`src/rtl/mux4_rr_arbiter_if.sv`:
```
// Bus between four requesters and the round-robin mux arbiter.
// MUX4_ARB_LOCK_EN adds the lock (hold-extend) signal.
interface mux4_rr_arbiter_if #(
    parameter int unsigned DW = 1
);
    logic [3:0]    req;
    logic [DW-1:0] d1;
    logic [DW-1:0] d2;
    logic [DW-1:0] d3;
    logic [DW-1:0] d4;
`ifdef MUX4_ARB_LOCK_EN
    logic          lock;
`endif
    logic [3:0]    gnt;
    logic          I0;
    logic          I1;
    logic [DW-1:0] q;
    logic          q_valid;

`ifdef MUX4_ARB_LOCK_EN
    modport master (output req, d1, d2, d3, d4, lock,
                    input  gnt, I0, I1, q, q_valid);
    modport slave  (input  req, d1, d2, d3, d4, lock,
                    output gnt, I0, I1, q, q_valid);
`else
    modport master (output req, d1, d2, d3, d4,
                    input  gnt, I0, I1, q, q_valid);
    modport slave  (input  req, d1, d2, d3, d4,
                    output gnt, I0, I1, q, q_valid);
`endif
endinterface

```
`src/rtl/mux4_rr_arbiter.sv`:
```
// Round-robin arbiter for a 4-to-1 mux with bounded hold time and registered data output.
// Optional MUX4_ARB_LOCK_EN: lock suspends the hold timeout while the owner keeps requesting.
module mux4_rr_arbiter #(
    parameter int unsigned DW       = 1,
    parameter int unsigned MAX_HOLD = 4
) (
    input  logic                  clk,
    input  logic                  rst_n,
    mux4_rr_arbiter_if.slave      bus
);
    localparam int unsigned HW = (MAX_HOLD > 1) ? $clog2(MAX_HOLD) : 1;

    typedef enum logic {S_IDLE = 1'b0, S_GRANT = 1'b1} state_t;

    state_t        r_state;
    state_t        w_state_nxt;
    logic [1:0]    r_sel;
    logic [1:0]    r_ptr;
    logic [HW-1:0] r_hold;
    logic [3:0]    r_gnt;
    logic [DW-1:0] r_q;
    logic          r_qv;

    logic [1:0]    w_sel_nxt;
    logic [1:0]    w_ptr_nxt;
    logic [HW-1:0] w_hold_nxt;
    logic [3:0]    w_gnt_nxt;
    logic [3:0]    w_req;
    logic          w_any_req;
    logic          w_own_req;
    logic          w_lock_hold;
    logic          w_at_max;
    logic          w_release;
    logic [1:0]    w_pick;
    logic [DW-1:0] w_d [4];

    // First requesting lane after base, wrapping; base itself is checked last.
    function automatic logic [1:0] rr_pick(input logic [3:0] r, input logic [1:0] base);
        logic [1:0] idx;
        rr_pick = base;
        for (int i = 4; i >= 1; i--) begin
            idx = base + 2'(i);
            if (r[idx]) rr_pick = idx;
        end
    endfunction

    assign w_req     = bus.req;
    assign w_d[0]    = bus.d1;
    assign w_d[1]    = bus.d2;
    assign w_d[2]    = bus.d3;
    assign w_d[3]    = bus.d4;
    assign w_any_req = |w_req;
    assign w_own_req = w_req[r_sel];
    assign w_at_max  = (r_hold == HW'(MAX_HOLD - 1));
`ifdef MUX4_ARB_LOCK_EN
    assign w_lock_hold = bus.lock & w_own_req;
`else
    assign w_lock_hold = 1'b0;
`endif
    assign w_release = !w_own_req || (w_at_max && !w_lock_hold);
    assign w_pick    = rr_pick(w_req, (r_state == S_IDLE) ? r_ptr : r_sel);

    always_ff @(posedge clk or negedge rst_n) begin
        if (!rst_n) r_state <= S_IDLE;
        else        r_state <= w_state_nxt;
    end

    always_comb begin
        w_state_nxt = r_state;
        case (r_state)
            S_IDLE:  if (w_any_req) w_state_nxt = S_GRANT;
            S_GRANT: if (w_release && !w_any_req) w_state_nxt = S_IDLE;
            default: w_state_nxt = S_IDLE;
        endcase
    end

    // Next owner, pointer, hold count and grant; sel keeps its value when going idle.
    always_comb begin
        w_sel_nxt  = r_sel;
        w_ptr_nxt  = r_ptr;
        w_hold_nxt = r_hold;
        w_gnt_nxt  = r_gnt;
        case (r_state)
            S_IDLE: begin
                if (w_any_req) begin
                    w_sel_nxt  = w_pick;
                    w_hold_nxt = '0;
                    w_gnt_nxt  = 4'(1) << w_pick;
                end
            end
            S_GRANT: begin
                if (!w_release) begin
                    if (!w_lock_hold && !w_at_max) w_hold_nxt = r_hold + HW'(1);
                end else begin
                    w_ptr_nxt  = r_sel;
                    w_hold_nxt = '0;
                    if (w_any_req) begin
                        w_sel_nxt = w_pick;
                        w_gnt_nxt = 4'(1) << w_pick;
                    end else begin
                        w_gnt_nxt = '0;
                    end
                end
            end
            default: w_gnt_nxt = '0;
        endcase
    end

    // Data of an owner that drops its request on this edge is not captured.
    always_ff @(posedge clk or negedge rst_n) begin
        if (!rst_n) begin
            r_sel  <= 2'd0;
            r_ptr  <= 2'd3;
            r_hold <= '0;
            r_gnt  <= 4'd0;
            r_q    <= '0;
            r_qv   <= 1'b0;
        end else begin
            r_sel  <= w_sel_nxt;
            r_ptr  <= w_ptr_nxt;
            r_hold <= w_hold_nxt;
            r_gnt  <= w_gnt_nxt;
            r_qv   <= |r_gnt;
            if ((r_state == S_GRANT) && w_own_req) r_q <= w_d[r_sel];
        end
    end

    assign bus.gnt     = r_gnt;
    assign bus.I0      = r_sel[0];
    assign bus.I1      = r_sel[1];
    assign bus.q       = r_q;
    assign bus.q_valid = r_qv;
endmodule
```
`src/flat_wrapper.sv`:
```
// flat-port wrapper written by rule: the top's interface ports become plain ports
module mux4_rr_arbiter_flat 
#(
    parameter int unsigned DW       = 1,
    parameter int unsigned MAX_HOLD = 4
)
  (clk, rst_n, bus_req, bus_d1, bus_d2, bus_d3, bus_d4, bus_gnt, bus_I0, bus_I1, bus_q, bus_q_valid);
  mux4_rr_arbiter_if #(.DW(DW)) bus_i ();
  input  logic clk;
  input  logic rst_n;
  input wire logic [$bits(bus_i.req)-1:0] bus_req;
  input wire logic [$bits(bus_i.d1)-1:0] bus_d1;
  input wire logic [$bits(bus_i.d2)-1:0] bus_d2;
  input wire logic [$bits(bus_i.d3)-1:0] bus_d3;
  input wire logic [$bits(bus_i.d4)-1:0] bus_d4;
  output wire logic [$bits(bus_i.gnt)-1:0] bus_gnt;
  output wire logic [$bits(bus_i.I0)-1:0] bus_I0;
  output wire logic [$bits(bus_i.I1)-1:0] bus_I1;
  output wire logic [$bits(bus_i.q)-1:0] bus_q;
  output wire logic [$bits(bus_i.q_valid)-1:0] bus_q_valid;
  assign bus_i.req = bus_req;
  assign bus_i.d1 = bus_d1;
  assign bus_i.d2 = bus_d2;
  assign bus_i.d3 = bus_d3;
  assign bus_i.d4 = bus_d4;
  assign bus_gnt = bus_i.gnt;
  assign bus_I0 = bus_i.I0;
  assign bus_I1 = bus_i.I1;
  assign bus_q = bus_i.q;
  assign bus_q_valid = bus_i.q_valid;
  mux4_rr_arbiter #(.DW(DW), .MAX_HOLD(MAX_HOLD)) u_core (.clk(clk), .rst_n(rst_n), .bus(bus_i));
endmodule
```
`config.mk`:
```
export PLATFORM = ihp-sg13g2
export DESIGN_NAME = mux4_rr_arbiter_flat
export DESIGN_NICKNAME = d
export VERILOG_FILES = /design/src/rtl/mux4_rr_arbiter_if.sv /design/src/rtl/mux4_rr_arbiter.sv /design/src/flat_wrapper.sv
export SDC_FILE = /design/constraint.sdc
export NUM_CORES = 1
export LEC_CHECK = 0
export BUFFER_PORTS_ARGS = -buffer_cell sg13g2_buf_2
export CORE_AREA = 18 18 81 84
export CTS_CLUSTER_SIZE = 5
export DETAILED_ROUTE_END_ITERATION = 8
export DIE_AREA = 0 0 99 102
export PLACE_DENSITY = 0.5
export REMOVE_ABC_BUFFERS = 1
export SETUP_SLACK_MARGIN = 0.5
export SKIP_CTS_REPAIR_TIMING = 1
export SYNTH_ARGS = -nofsm -noshare
export SYNTH_HDL_FRONTEND = slang
export SYNTH_SLANG_ARGS = --single-unit
```
`constraint.sdc`:
```
create_clock -name clk -period 1.4 [get_ports clk]
set_input_delay 0.21 -clock clk [delete_from_list [all_inputs] [get_ports clk]]
set_output_delay 0.21 -clock clk [all_outputs]
set_load 0.005 [all_outputs]
```
Yosys cells after proc, flatten, opt, wreduce, memory -nomap -nowiden:

Index checks and enable logic that the tools add are counted.

* add/sub/neg operators: 4
* mux-type cells: 29
* bitwise gates (word level): 2
* equal/unequal tests: 4
* reduce and logical (&&, ||, !) cells: 10
* shift-type cells: 1
* $lt $le $gt $ge: 5

Operators by type and width (count)
* two-way mux 2 bit: 9
* less-than comparator 2 x 3 -> 1 bit, second input constant: 4
* two-way mux 4 bit: 3
* binary-select mux 1 bit (select 2 bit): 5
* two-way mux 1 bit: 8
* case mux 2 bit (2 select lines): 2
* case mux 4 bit (2 select lines): 1
* OR reduction 4 bit: 2
* AND reduction 2 bit: 3
* adder 2 x 1 -> 2 bit, second input constant: 2
* adder 2 bit, second input constant: 2
* << shifter 1 x 2 -> 4 bit, first input constant: 1
* >= comparator 3 bit, second input constant: 1
* inequality test 3 bit, second input constant: 1
* NOT 2 -> 3 bit: 1
* equality test 2 bit, second input constant: 1
* logical AND 1 bit: 2
* zero test 1 bit: 2
* inequality test 2 x 1 -> 1 bit, second input constant: 1
* inequality test 2 bit, second input constant: 1
* case mux 1 bit (2 select lines): 1
* logical OR 1 bit: 1
* NOT 1 bit: 1

* flip-flop bits (word level): 13
* logic and storage cells: 62

Longest topological paths before layout:

Gate-level depths: netlist (run 1).

* word-level depth: 11
* depth in mapped cells: 6

Worst setup path after synthesis (run 1):

No wires, ideal clock.

* path kind: flip-flop to flip-flop
* start: register u_core.r_sel[1]
* end: register u_core.r_gnt[1] (netlist: u_core.bus.gnt[1])
* period minus slack after synthesis: 1.057 ns
* stages on the path, launching flop included: 6
* path slack: 0.343 ns
* arrival time: 0.940 ns
* buffers on the path: 0
* cell sequence: dfrbpq_1 mux4_1 nand3_1 nand2_1 a21oi_1 a21o_1

* word-level cells in the longest chain between the ends: 11
* elaborated cells between the ends (all ways): 24
* those cells by class: 3 x add/sub; 1 x eq/ne; 1 x shift; 16 x mux; 3 x reduce/logical

Ends and longest elaborated chain
* start: declaration: line mux4_rr_arbiter.sv:17 `logic [1:0] r_sel;`
* start signal: assignment: line mux4_rr_arbiter.sv:119 `r_sel <= w_sel_nxt;`
* two-way mux 2 bit: line mux4_rr_arbiter.sv:61 `assign w_pick = rr_pick(w_req, (r_state == S_IDLE) ? r_ptr : r_sel);`
* adder 2 bit: line mux4_rr_arbiter.sv:42 `idx = base + 2'(i);`
* binary-select mux 1 bit (select 2 bit): line mux4_rr_arbiter.sv:43 `if (r[idx]) rr_pick = idx;`
* two-way mux 1 bit (not written as such): line mux4_rr_arbiter.sv:43
* two-way mux 2 bit (3 in a row): line mux4_rr_arbiter.sv:43
* << shifter 1 x 2 -> 4 bit: line mux4_rr_arbiter.sv:88, mux4_rr_arbiter.sv:99
* two-way mux 4 bit: line mux4_rr_arbiter.sv:97 `if (w_any_req) begin`
* two-way mux 4 bit: line mux4_rr_arbiter.sv:92 `if (!w_release) begin`
* case mux 4 bit (2 select lines): line mux4_rr_arbiter.sv:83 `case (r_state)`
* end signal: assignment: line mux4_rr_arbiter.sv:122 `r_gnt <= w_gnt_nxt;`
* end: declaration: line mux4_rr_arbiter.sv:20 `logic [3:0] r_gnt;`

Several ways; a longest one is shown, not always the timed one. The select of a mux whose other input is x is not followed.
A chain may end at the register's enable or synchronous reset.

Worst setup path in the final report (run 1):

* start: register u_core.r_sel[1]
* end: register u_core.r_gnt[3] (netlist: u_core.bus.gnt[3])

Same word-level chain as after synthesis.

==> results.toml, run 1 <==
[floorplanning]
tapCellCount = 0
dieArea_um2 = 10100
die-height_um = 102
core_area_um2 = 4010
io_pins = 18
die_w_um = 99
row_count = 17
initial_core_util_pct = 32.1

[pwr]
switchingPower_mw = 0.397
p_leak_nw = 157
seqPwrFrac_pct = 54.0
sw_frac_of_total_pct = 27.5
pwr-share-clk_pct = 8.4
pwr_density_cell_nw_per_um2 = 917
vdd_drop_max_mv = 3.08
internal_power_mw = 1.05
combPwrFrac_pct = 37.5

[cells_and_area]
final_cell_area_um2 = 1570
final_cell_mix = "20 x buf_2, 13 x buf_1, 10 x dfrbpq_1"
diodes = 0
final_nets = 117
areaGrowthSynthToFinish_pct = 22.4
final_common_cell = "buf_2"
drive_above_1_share_pct = 29.2

[cts]
cts_buffer_depth = 2
htreeDepth = 1
cts_sinks = 13
cts_tree = "done"
clock_latency_ps = 170
clockRootBuffer = "buf_2"
cts_made_buffers = 3
clkSlewWorstSetupHoldPaths_ps = 80

[timing]
worst_pin_slew_ps = 229
finalHoldViolations = 0
fmax_mhz = 892
drv_fanout = 0
setup_viol = 0
period_minus_slack_ps = 1120
slew_violations = 0
period_share_pct = 80.1
fin_setup_tns_ps = 0
maxSlewHeadroom_pct = 90.9
setup_slack_ps = 278
grt_setup_unrepaired = "true"
fin_skew_ps = 4.24

[placed_design]
port_buffers = 17
dp_slack_ps = 167
dpl_cell_area_um2 = 1430
hpwl_mm = 1.89
place_congestion = 0.496

[yosys]
ys_ff_latch = 13
syn_area_per_cell_um2 = 17.6
ys_seq_area_share_pct = 49.5
synth_warnings = 1
yosysUniqueCellTypes = 22
syn_inst = 73
syn-cell-area_um2 = 1290

[global_routing]
gr-usage-metal2_pct = 9.73
gr-usage-metal3_pct = 4.91
grt_pass1_vias = 578
grt_max_degree = 9
grt_util_all_layers_pct = 3.54
grt_pass1_wl_mm = 3.90
gr-usage-metal4_pct = 0
busiest_layer = "Metal2"
grt_antenna_before_repair = 0
overflow = 0

[critical_path]
r2r_start = "u_core.r_sel[1]"
start_kind = "flip-flop"
arrival_ps = 1180
critPathSlowestCell = "mux4_1"
critical_path.endpoint = "u_core.bus.gnt[3]"
cpPeakStageDelay_ps = 250
path_delay_family = "simple AND/OR/NAND/NOR gates"
cp.depth = 5
r2r_slack_ps = 280
crit_path_end_kind = "flip-flop"
setup.worst_path.class = "flip-flop to flip-flop"
cp_num_buf_inv = 0
reg2reg_depth = 5
crit_start = "u_core.r_sel[1]"
worstPathMaxFanout = 5
crit_chain = "mux4_1, nand3_1, o21ai_1, and2_1, a21o_1"
critPathRequiredTime_ps = 1460
r2r_end = "u_core.bus.gnt[3]"

[flow_run]
cap_violations = 0

[detailed_routing]
drt_iter0_drc = 39
route.final.wire_length_mm = 2.47
vias = 628
drtAntennaViolNets = 0
viasPerCell = 5.92
drc = 0
wl_per_cell_um = 23.3
firstDrtPassIters = 4

[worst_hold_path]
min_path_type = "primary input to asynchronous set/reset pin"

[outcome]
status = "completed"
[registers in the layout (all words and copies together) (netlist names)]
name / flops
u_core.r_state: 1
u_core.r_ptr: 2
u_core.r_hold: 2
u_core.bus.q: 1
u_core.bus.gnt: 4
u_core.bus.q_valid: 1
u_core.r_sel: 2
[final cells by class]
type / instances / area (um2)
fill: 262 / 2430
sequential: 13 / 642
multi-input combinational: 57 / 640
timing repair buffer: 30 / 249
clock buffer: 3 / 27.2
inverter: 2 / 10.9
clock inverter: 1 / 5.44
[cell usage after synthesis]
cell | number | area (um2)
a21o_1 | 4 | 50.8
dfrbpq_1 | 13 | 637
and2_1 | 4 | 36.3
a21oi_1 | 9 | 81.6
a221oi_1 | 2 | 29.0
xor2_1 | 1 | 14.5
nor2_1 | 4 | 29.0
inv_1 | 2 | 10.9
nand2b_1 | 1 | 9.07
or4_1 | 1 | 14.5
nand2_1 | 8 | 58.1
nor3_2 | 1 | 16.3
nor2b_1 | 1 | 9.07
o21ai_1 | 6 | 54.4
buf_8 | 1 | 23.6
or2_1 | 4 | 36.3
and4_1 | 1 | 14.5
mux2_1 | 1 | 18.1
mux4_1 | 2 | 76.2
nand2_2 | 1 | 10.9
nand4_1 | 1 | 10.9
nand3_1 | 5 | 45.4
[worst min path at each step]
| stage | endpoint | slack, ps | cells past startpoint |
|---|---|---|---|
| final | u_core.bus.q_valid | 250 | 1 |
| after global routing | u_core.bus.q_valid | 250 | 1 |
| after CTS | u_core.bus.q_valid | 250 | 1 |
| after detailed placement | u_core.bus.gnt[0] | 290 | 2 |
| after global placement | u_core.bus.gnt[0] | 290 | 2 |
| after floorplan | u_core.bus.gnt[0] | 280 | 2 |
[worst register-to-register path, delay by kind of cell (launching register included)]
| family | cells | stage delay, ps |
|---|---|---|
| compound gates | 2 | 220 |
| flops | 1 | 230 |
| mux | 1 | 250 |
| simple gates | 2 | 310 |
[through the flow]
stage / hold WS (ps) / utilization (%) / power [mW] / cells
after floorplan: 279 / - / 1.09 / 72
after global placement: 289 / 35.7 / 1.26 / 91
after detailed placement: 289 / 35.7 / 1.26 / 91
after CTS: 252 / 36.5 / 1.38 / 95
after global routing: 249 / 39.3 / 1.54 / 106
final: 254 / 39.3 / 1.44 / 106
[metal layers]
| layer | vias to the layer above | share of wire, % | wire (um) |
|---|---|---|---|
| Metal1 | 340 | - | - |
| Metal2 | 272 | 56 | 1390 |
| Metal3 | 16 | 41 | 1010 |
| Metal4 | 0 | 2.8 | 68 |
| Metal5 | - | 0 | 0 |
[power by group through the flow]
stage / clock, mW / combinational [mW] / sequential, mW
floorplan: 0 / 0.312 / 0.781
global placement: 0 / 0.455 / 0.803
detailed placement: 0 / 0.456 / 0.804
CTS: 0.129 / 0.458 / 0.792
global route: 0.141 / 0.602 / 0.796
finish: 0.122 / 0.542 / 0.780
[kinds of logic (layout without fill, tap and decap cells)]
| logic type | count (synthesis) | after routing | share of synthesized area, % |
|---|---|---|---|
| buffers and inverters | 3 | 36 | 2.68 |
| AO/OA/AOI/OAI | 21 | 21 | 16.8 |
| multiplexers | 3 | 3 | 7.33 |
| flip-flops | 13 | 13 | 49.5 |
| AND/OR/NAND/NOR | 32 | 32 | 22.6 |
| XOR/XNOR | 1 | 1 | 1.13 |
Power figures use the tool's default switching activity.
==> run 2: changes to the inputs <==
==> constraint.sdc (replaced) <==
create_clock -name clk -period 1.1 [get_ports clk]
set_input_delay 0.165 -clock clk [delete_from_list [all_inputs] [get_ports clk]]
set_output_delay 0.165 -clock clk [all_outputs]
set_load 0.005 [all_outputs]
==> run 2 against run 1 <==
Critical path type unchanged. Clock power is 25% higher. Global-route usage grew 0.28 points. Setup slack lost 230 ps. Sequential share of layout area decreased by 0.83 points. Non-clock buffer count up 2. Routed wire length up 5.7%. Largest cell class is now multi-input gates.
==> results.toml, run 2 (synthesized netlist as in run 1, its figures left out) <==
[floorplanning]
row_count = 17
initial_core_util_pct = 32.1
io_pins = 18
die-height_um = 102
die_w_um = 99
tapCellCount = 0
core_area_um2 = 4010
dieArea_um2 = 10100

[cts]
cts_sinks = 13
cts_buffer_depth = 2
clkSlewWorstSetupHoldPaths_ps = 80
htreeDepth = 1
cts_tree = "done"
clockRootBuffer = "buf_2"
cts_made_buffers = 3
clock_latency_ps = 170

[placed_design]
place_congestion = 0.487
hpwl_mm = 2.09
port_buffers = 17

[timing]
period_minus_slack_ps = 1050
slew_violations = 0
fin_setup_tns_ps = 0
grt_setup_unrepaired = "true"
period_share_pct = 95.9
worst_pin_slew_ps = 184
fin_skew_ps = 5.25
drv_fanout = 0
fmax_mhz = 948
maxSlewHeadroom_pct = 92.7
setup_viol = 0
finalHoldViolations = 0

[detailed_routing]
drt_iter0_drc = 39
firstDrtPassIters = 4
wl_per_cell_um = 24.2
wl_metal4_um = 6
viasPerCell = 5.90
drtAntennaViolNets = 0
vias = 637
wl_metal2_mm = 1.45
wl_metal3_mm = 1.15
drc = 0
route.final.wire_length_mm = 2.61

[worst_hold_path]
min_path_type = "primary input to asynchronous set/reset pin"

[pwr]
internal_power_mw = 1.35
seqPwrFrac_pct = 52.3
switchingPower_mw = 0.529
combPwrFrac_pct = 39.5
p_leak_nw = 155
sw_frac_of_total_pct = 28.1
pwr_density_cell_nw_per_um2 = 1170
design_power_total_mw = 1.88
vdd_drop_max_mv = 5.18
pwr-share-clk_pct = 8.1

[critical_path]
crit_start = "u_core.r_sel[1]"
crit_path_end_kind = "flip-flop"
arrival_ps = 1120
r2r_start = "u_core.r_sel[1]"
start_kind = "flip-flop"
worstPathMaxFanout = 4
critPathRequiredTime_ps = 1160
setup.worst_path.class = "flip-flop to flip-flop"

[global_routing]
grt_util_all_layers_pct = 3.82
grt_max_degree = 9
grt_pass1_wl_mm = 4.23
overflow = 0
grt_pass1_vias = 700
grt_antenna_before_repair = 0

[cells_and_area]
final_common_cell = "buf_2"
multi_input_area_um2 = 651
areaGrowthSynthToFinish_pct = 25.0
final_cell_mix = "24 x buf_2, 11 x buf_1, 10 x dfrbpq_1, 6 x o21ai_1, 6 x nand2_1"
drive_above_1_share_pct = 34.3
fillers = 274
diodes = 0
final-seq-area_um2 = 642
largest_reg_flops = 4
final_nets = 119

[outcome]
status = "completed"

[flow_run]
cap_violations = 0
## run 2: cell types whose count changed in the layout (fill, tap and decap cells not counted)
| cell | before | now |
|---|---|---|
| and2_1 | 3 | 4 |
| buf_1 | 13 | 11 |
| nor2_1 | 4 | 2 |
| a21oi_2 | 3 | 4 |
| a21oi_1 | 6 | 5 |
| buf_2 | 20 | 24 |
| and2_2 | 1 | 0 |
| nor2_2 | 0 | 2 |
## run 2: power groups by stage
stage / Combinational [mW] / Clock, mW / Sequential, mW
final: 0.743 / 0.153 / 0.984
after global routing: 0.825 / 0.188 / 0.996
after CTS: 0.664 / 0.160 / 0.980
after detailed placement: 0.661 / 0 / 0.992
after global placement: 0.659 / 0 / 0.994
after floorplan: 0.397 / 0 / 0.993
## run 2: metrics by stage
step | cells | utilization (%) | hold slack [ps] | worst slack [ps] | cell area [um2]
3_5_place_dp | 99 | 37.2 | 294 | 35.1 | 1490
4_1_cts | 103 | 38.0 | 208 | -0.937 | 1520
2_1_floorplan | 72 | - | 262 | 42.0 | 1260
3_3_place_gp | 99 | 37.2 | 292 | 37.1 | 1490
6_report | 108 | 40.1 | 217 | 45.2 | 1610
5_1_grt | 108 | 40.1 | 193 | -43.8 | 1610
## run 2: final timing paths
| kind | cells after the start | endpoint | slack [ps] |
|---|---|---|---|
| min | 1 | u_core.bus.q_valid | 220 |
| min in group clk | 4 | u_core.bus.gnt[0] | 300 |
| max reg2reg | 6 | u_core.bus.gnt[1] | 50 |
| max | 6 | u_core.bus.gnt[1] | 50 |
| max in group asynchronous | 2 | u_core.r_hold[1] | 680 |
| min reg2reg | 2 | u_core.r_ptr[1] | 320 |
## run 2: area by class of cell
type / instances / area share (%)
clock inverters: 1 / 0.339
repair buffers: 32 / 16.8
clock buffers: 3 / 1.69
flip-flops and latches: 13 / 40.0
multi-input cells: 57 / 40.5
inverters: 2 / 0.677
## run 2: worst max-delay path: stages (launching register included)
cell      delay, ps
dfrbpq_2        220
buf_1            90
nand2_2          70
a221oi_1        160
a221oi_1        130
a21oi_1         150
a21o_1          130
## run 2: metal layers
| metal | global-route usage, % | share of wire [%] |
|---|---|---|
| Metal2 | 9.73 | 56 |
| Metal3 | 5.91 | 44 |
| Metal4 | 0 | 0.23 |
| Metal5 | 0 | 0 |
==> run 3: changes to the inputs <==
--- a/config.mk
+++ b/config.mk
@@ -10,7 +10,7 @@
 export CTS_CLUSTER_SIZE = 5
 export DETAILED_ROUTE_END_ITERATION = 8
 export DIE_AREA = 0 0 99 102
-export PLACE_DENSITY = 0.5
+export PLACE_DENSITY = 0.52
 export REMOVE_ABC_BUFFERS = 1
 export SETUP_SLACK_MARGIN = 0.5
 export SKIP_CTS_REPAIR_TIMING = 1
==> constraint.sdc (replaced) <==
create_clock -name clk -period 0.9 [get_ports clk]
set_input_delay 0.135 -clock clk [delete_from_list [all_inputs] [get_ports clk]]
set_output_delay 0.135 -clock clk [all_outputs]
set_load 0.005 [all_outputs]
==> run 3 against run 2 <==
The flow now finishes with violations (negative setup slack). Critical path depth rose by 1. Via count rose by 9.1%. Setup slack got worse by 300 ps. Sequential share of layout area fell by 4.7 points. First-iteration DRC count rose by 44%. Total power rose by 28%. Global-route usage rose by 0.35 points. Utilization rose by 5.6 points. Cell count rose by 19%. Register-to-register slack got worse by 300 ps. Sequential power rose by 22%. Fmax fell by 8.8%. Critical endpoint is now u_core.bus.gnt[2].
==> results.toml, run 3 (synthesized netlist as in run 1, its figures left out) <==
[outcome]
status = "finished with violations"
failed_checks = "negative setup slack"

[cells_and_area]
final_nets = 140
stdcell_count = 129
final_common_cell = "buf_1"
final_cell_mix = "30 x buf_1, 22 x buf_2, 8 x dfrbpq_1, 6 x o21ai_1, 6 x nand2_1"
final_cell_area_um2 = 1830
drive_above_1_share_pct = 30.2
areaGrowthSynthToFinish_pct = 42.3
largest_reg_flops = 4
diodes = 0

[detailed_routing]
wl_per_cell_um = 22.1
drt_iter0_drc = 56
wl_metal2_mm = 1.63
vias = 695
wl_metal4_um = 48
viasPerCell = 5.39
drc = 0
drtAntennaViolNets = 0
firstDrtPassIters = 4
wl_metal3_mm = 1.17
route.final.wire_length_mm = 2.85

[placed_design]
hpwl_mm = 2.31
port_buffers = 17
dpl_cell_area_um2 = 1630
place_inst = 117
place_congestion = 0.520

[timing]
slew_violations = 0
drv_fanout = 0
maxSlewHeadroom_pct = 92.4
setup_slack_ps = -257
fin_skew_ps = 6.99
finalHoldViolations = 0
period_minus_slack_ps = 1160
grt_setup_unrepaired = "true"
period_share_pct = 129
setup_viol = 9
fmax_mhz = 864
worst_pin_slew_ps = 191

[cts]
clockRootBuffer = "buf_2"
cts_buffer_depth = 2
cts_tree = "done"
htreeDepth = 1
cts_sinks = 13
clock_latency_ps = 170
cts_made_buffers = 3
clkSlewWorstSetupHoldPaths_ps = 80

[global_routing]
overflow = 0
grt_pass1_vias = 762
grt_antenna_before_repair = 0
grt_pass1_wl_mm = 4.60
grt_max_degree = 9
grt_util_all_layers_pct = 4.17

[critical_path]
critPathSlowestCell = "dfrbpq_2"
worstPathMaxFanout = 4
r2r_start = "u_core.r_state"
start_kind = "flip-flop"
crit_chain = "buf_2, nand2_2, buf_1, and4_1, o21ai_1, nand4_1, o21ai_1"
path_common_cell = "o21ai_1"
reg2reg_depth = 7
path_delay_family = "simple AND/OR/NAND/NOR gates"
cp_num_buf_inv = 2
crit_path_end_kind = "flip-flop"
r2r_end = "u_core.bus.gnt[2]"
cpPeakStageDelay_ps = 220
arrival_ps = 1200
setup.worst_path.class = "flip-flop to flip-flop"
r2r_slack_ps = -260
critPathRequiredTime_ps = 940

[pwr]
p_leak_nw = 144
pwr_density_cell_nw_per_um2 = 1310
vdd_drop_max_mv = 8.50

[flow_run]
cap_violations = 0

[floorplanning]
die-height_um = 102
core_area_um2 = 4010
io_pins = 18
tapCellCount = 0
dieArea_um2 = 10100
die_w_um = 99
initial_core_util_pct = 32.1
row_count = 17

[worst_hold_path]
min_path_type = "primary input to asynchronous set/reset pin"
-- run 3: layer usage --
metal   part of all wire (%)  GRT usage [%]  up-vias
Metal1                     -              -      392
Metal2                    57           11.0      293
Metal3                    41           6.13       10
Metal4                   1.7              0        0
Metal5                     0              0        -
-- run 3: area by class of cell --
cell class | instances | area (um2)
clock buffer | 3 | 27.2
multi-input combinational | 57 | 644
inverter | 2 | 10.9
timing repair buffer | 53 | 497
clock inverter | 1 | 5.44
sequential | 13 | 646
fill | 257 | 2180
-- run 3: metrics by stage --
step	total power, mW	worst slack (ps)	utilization [%]	TNS [ps]	hold slack, ps
2_1_floorplan	1.70	-158	-	-720	232
3_3_place_gp	2.07	-258	40.6	-1460	282
3_5_place_dp	2.10	-258	40.6	-1660	294
4_1_cts	2.29	-300	41.4	-1990	186
5_1_grt	2.57	-375	45.7	-2100	171
6_report	2.41	-257	45.7	-1330	190
-- run 3: how the worst max path moves through the flow --
stage	from	end	slack [ps]	cells past startpoint
floorplan	u_core.r_sel[1]	u_core.bus.gnt[1]	-160	5
global placement	u_core.r_state	u_core.bus.gnt[2]	-260	6
detailed placement	u_core.r_state	u_core.bus.gnt[2]	-260	6
CTS	u_core.r_state	u_core.bus.gnt[2]	-300	6
global route	u_core.r_state	u_core.bus.gnt[2]	-370	7
finish	u_core.r_state	u_core.bus.gnt[2]	-260	7
-- run 3: report_power, final --
group,internal [mW],total (mW),switching [mW]
logic,0.565,1.02,0.454
registers,1.10,1.20,0.0949
clock network,0.0705,0.189,0.119
-- run 3: worst register-to-register path: stages (launching register included) --
cell,delay [ps]
dfrbpq_2,220
buf_2,90
nand2_2,60
buf_1,90
and4_1,90
o21ai_1,150
nand4_1,200
o21ai_1,130
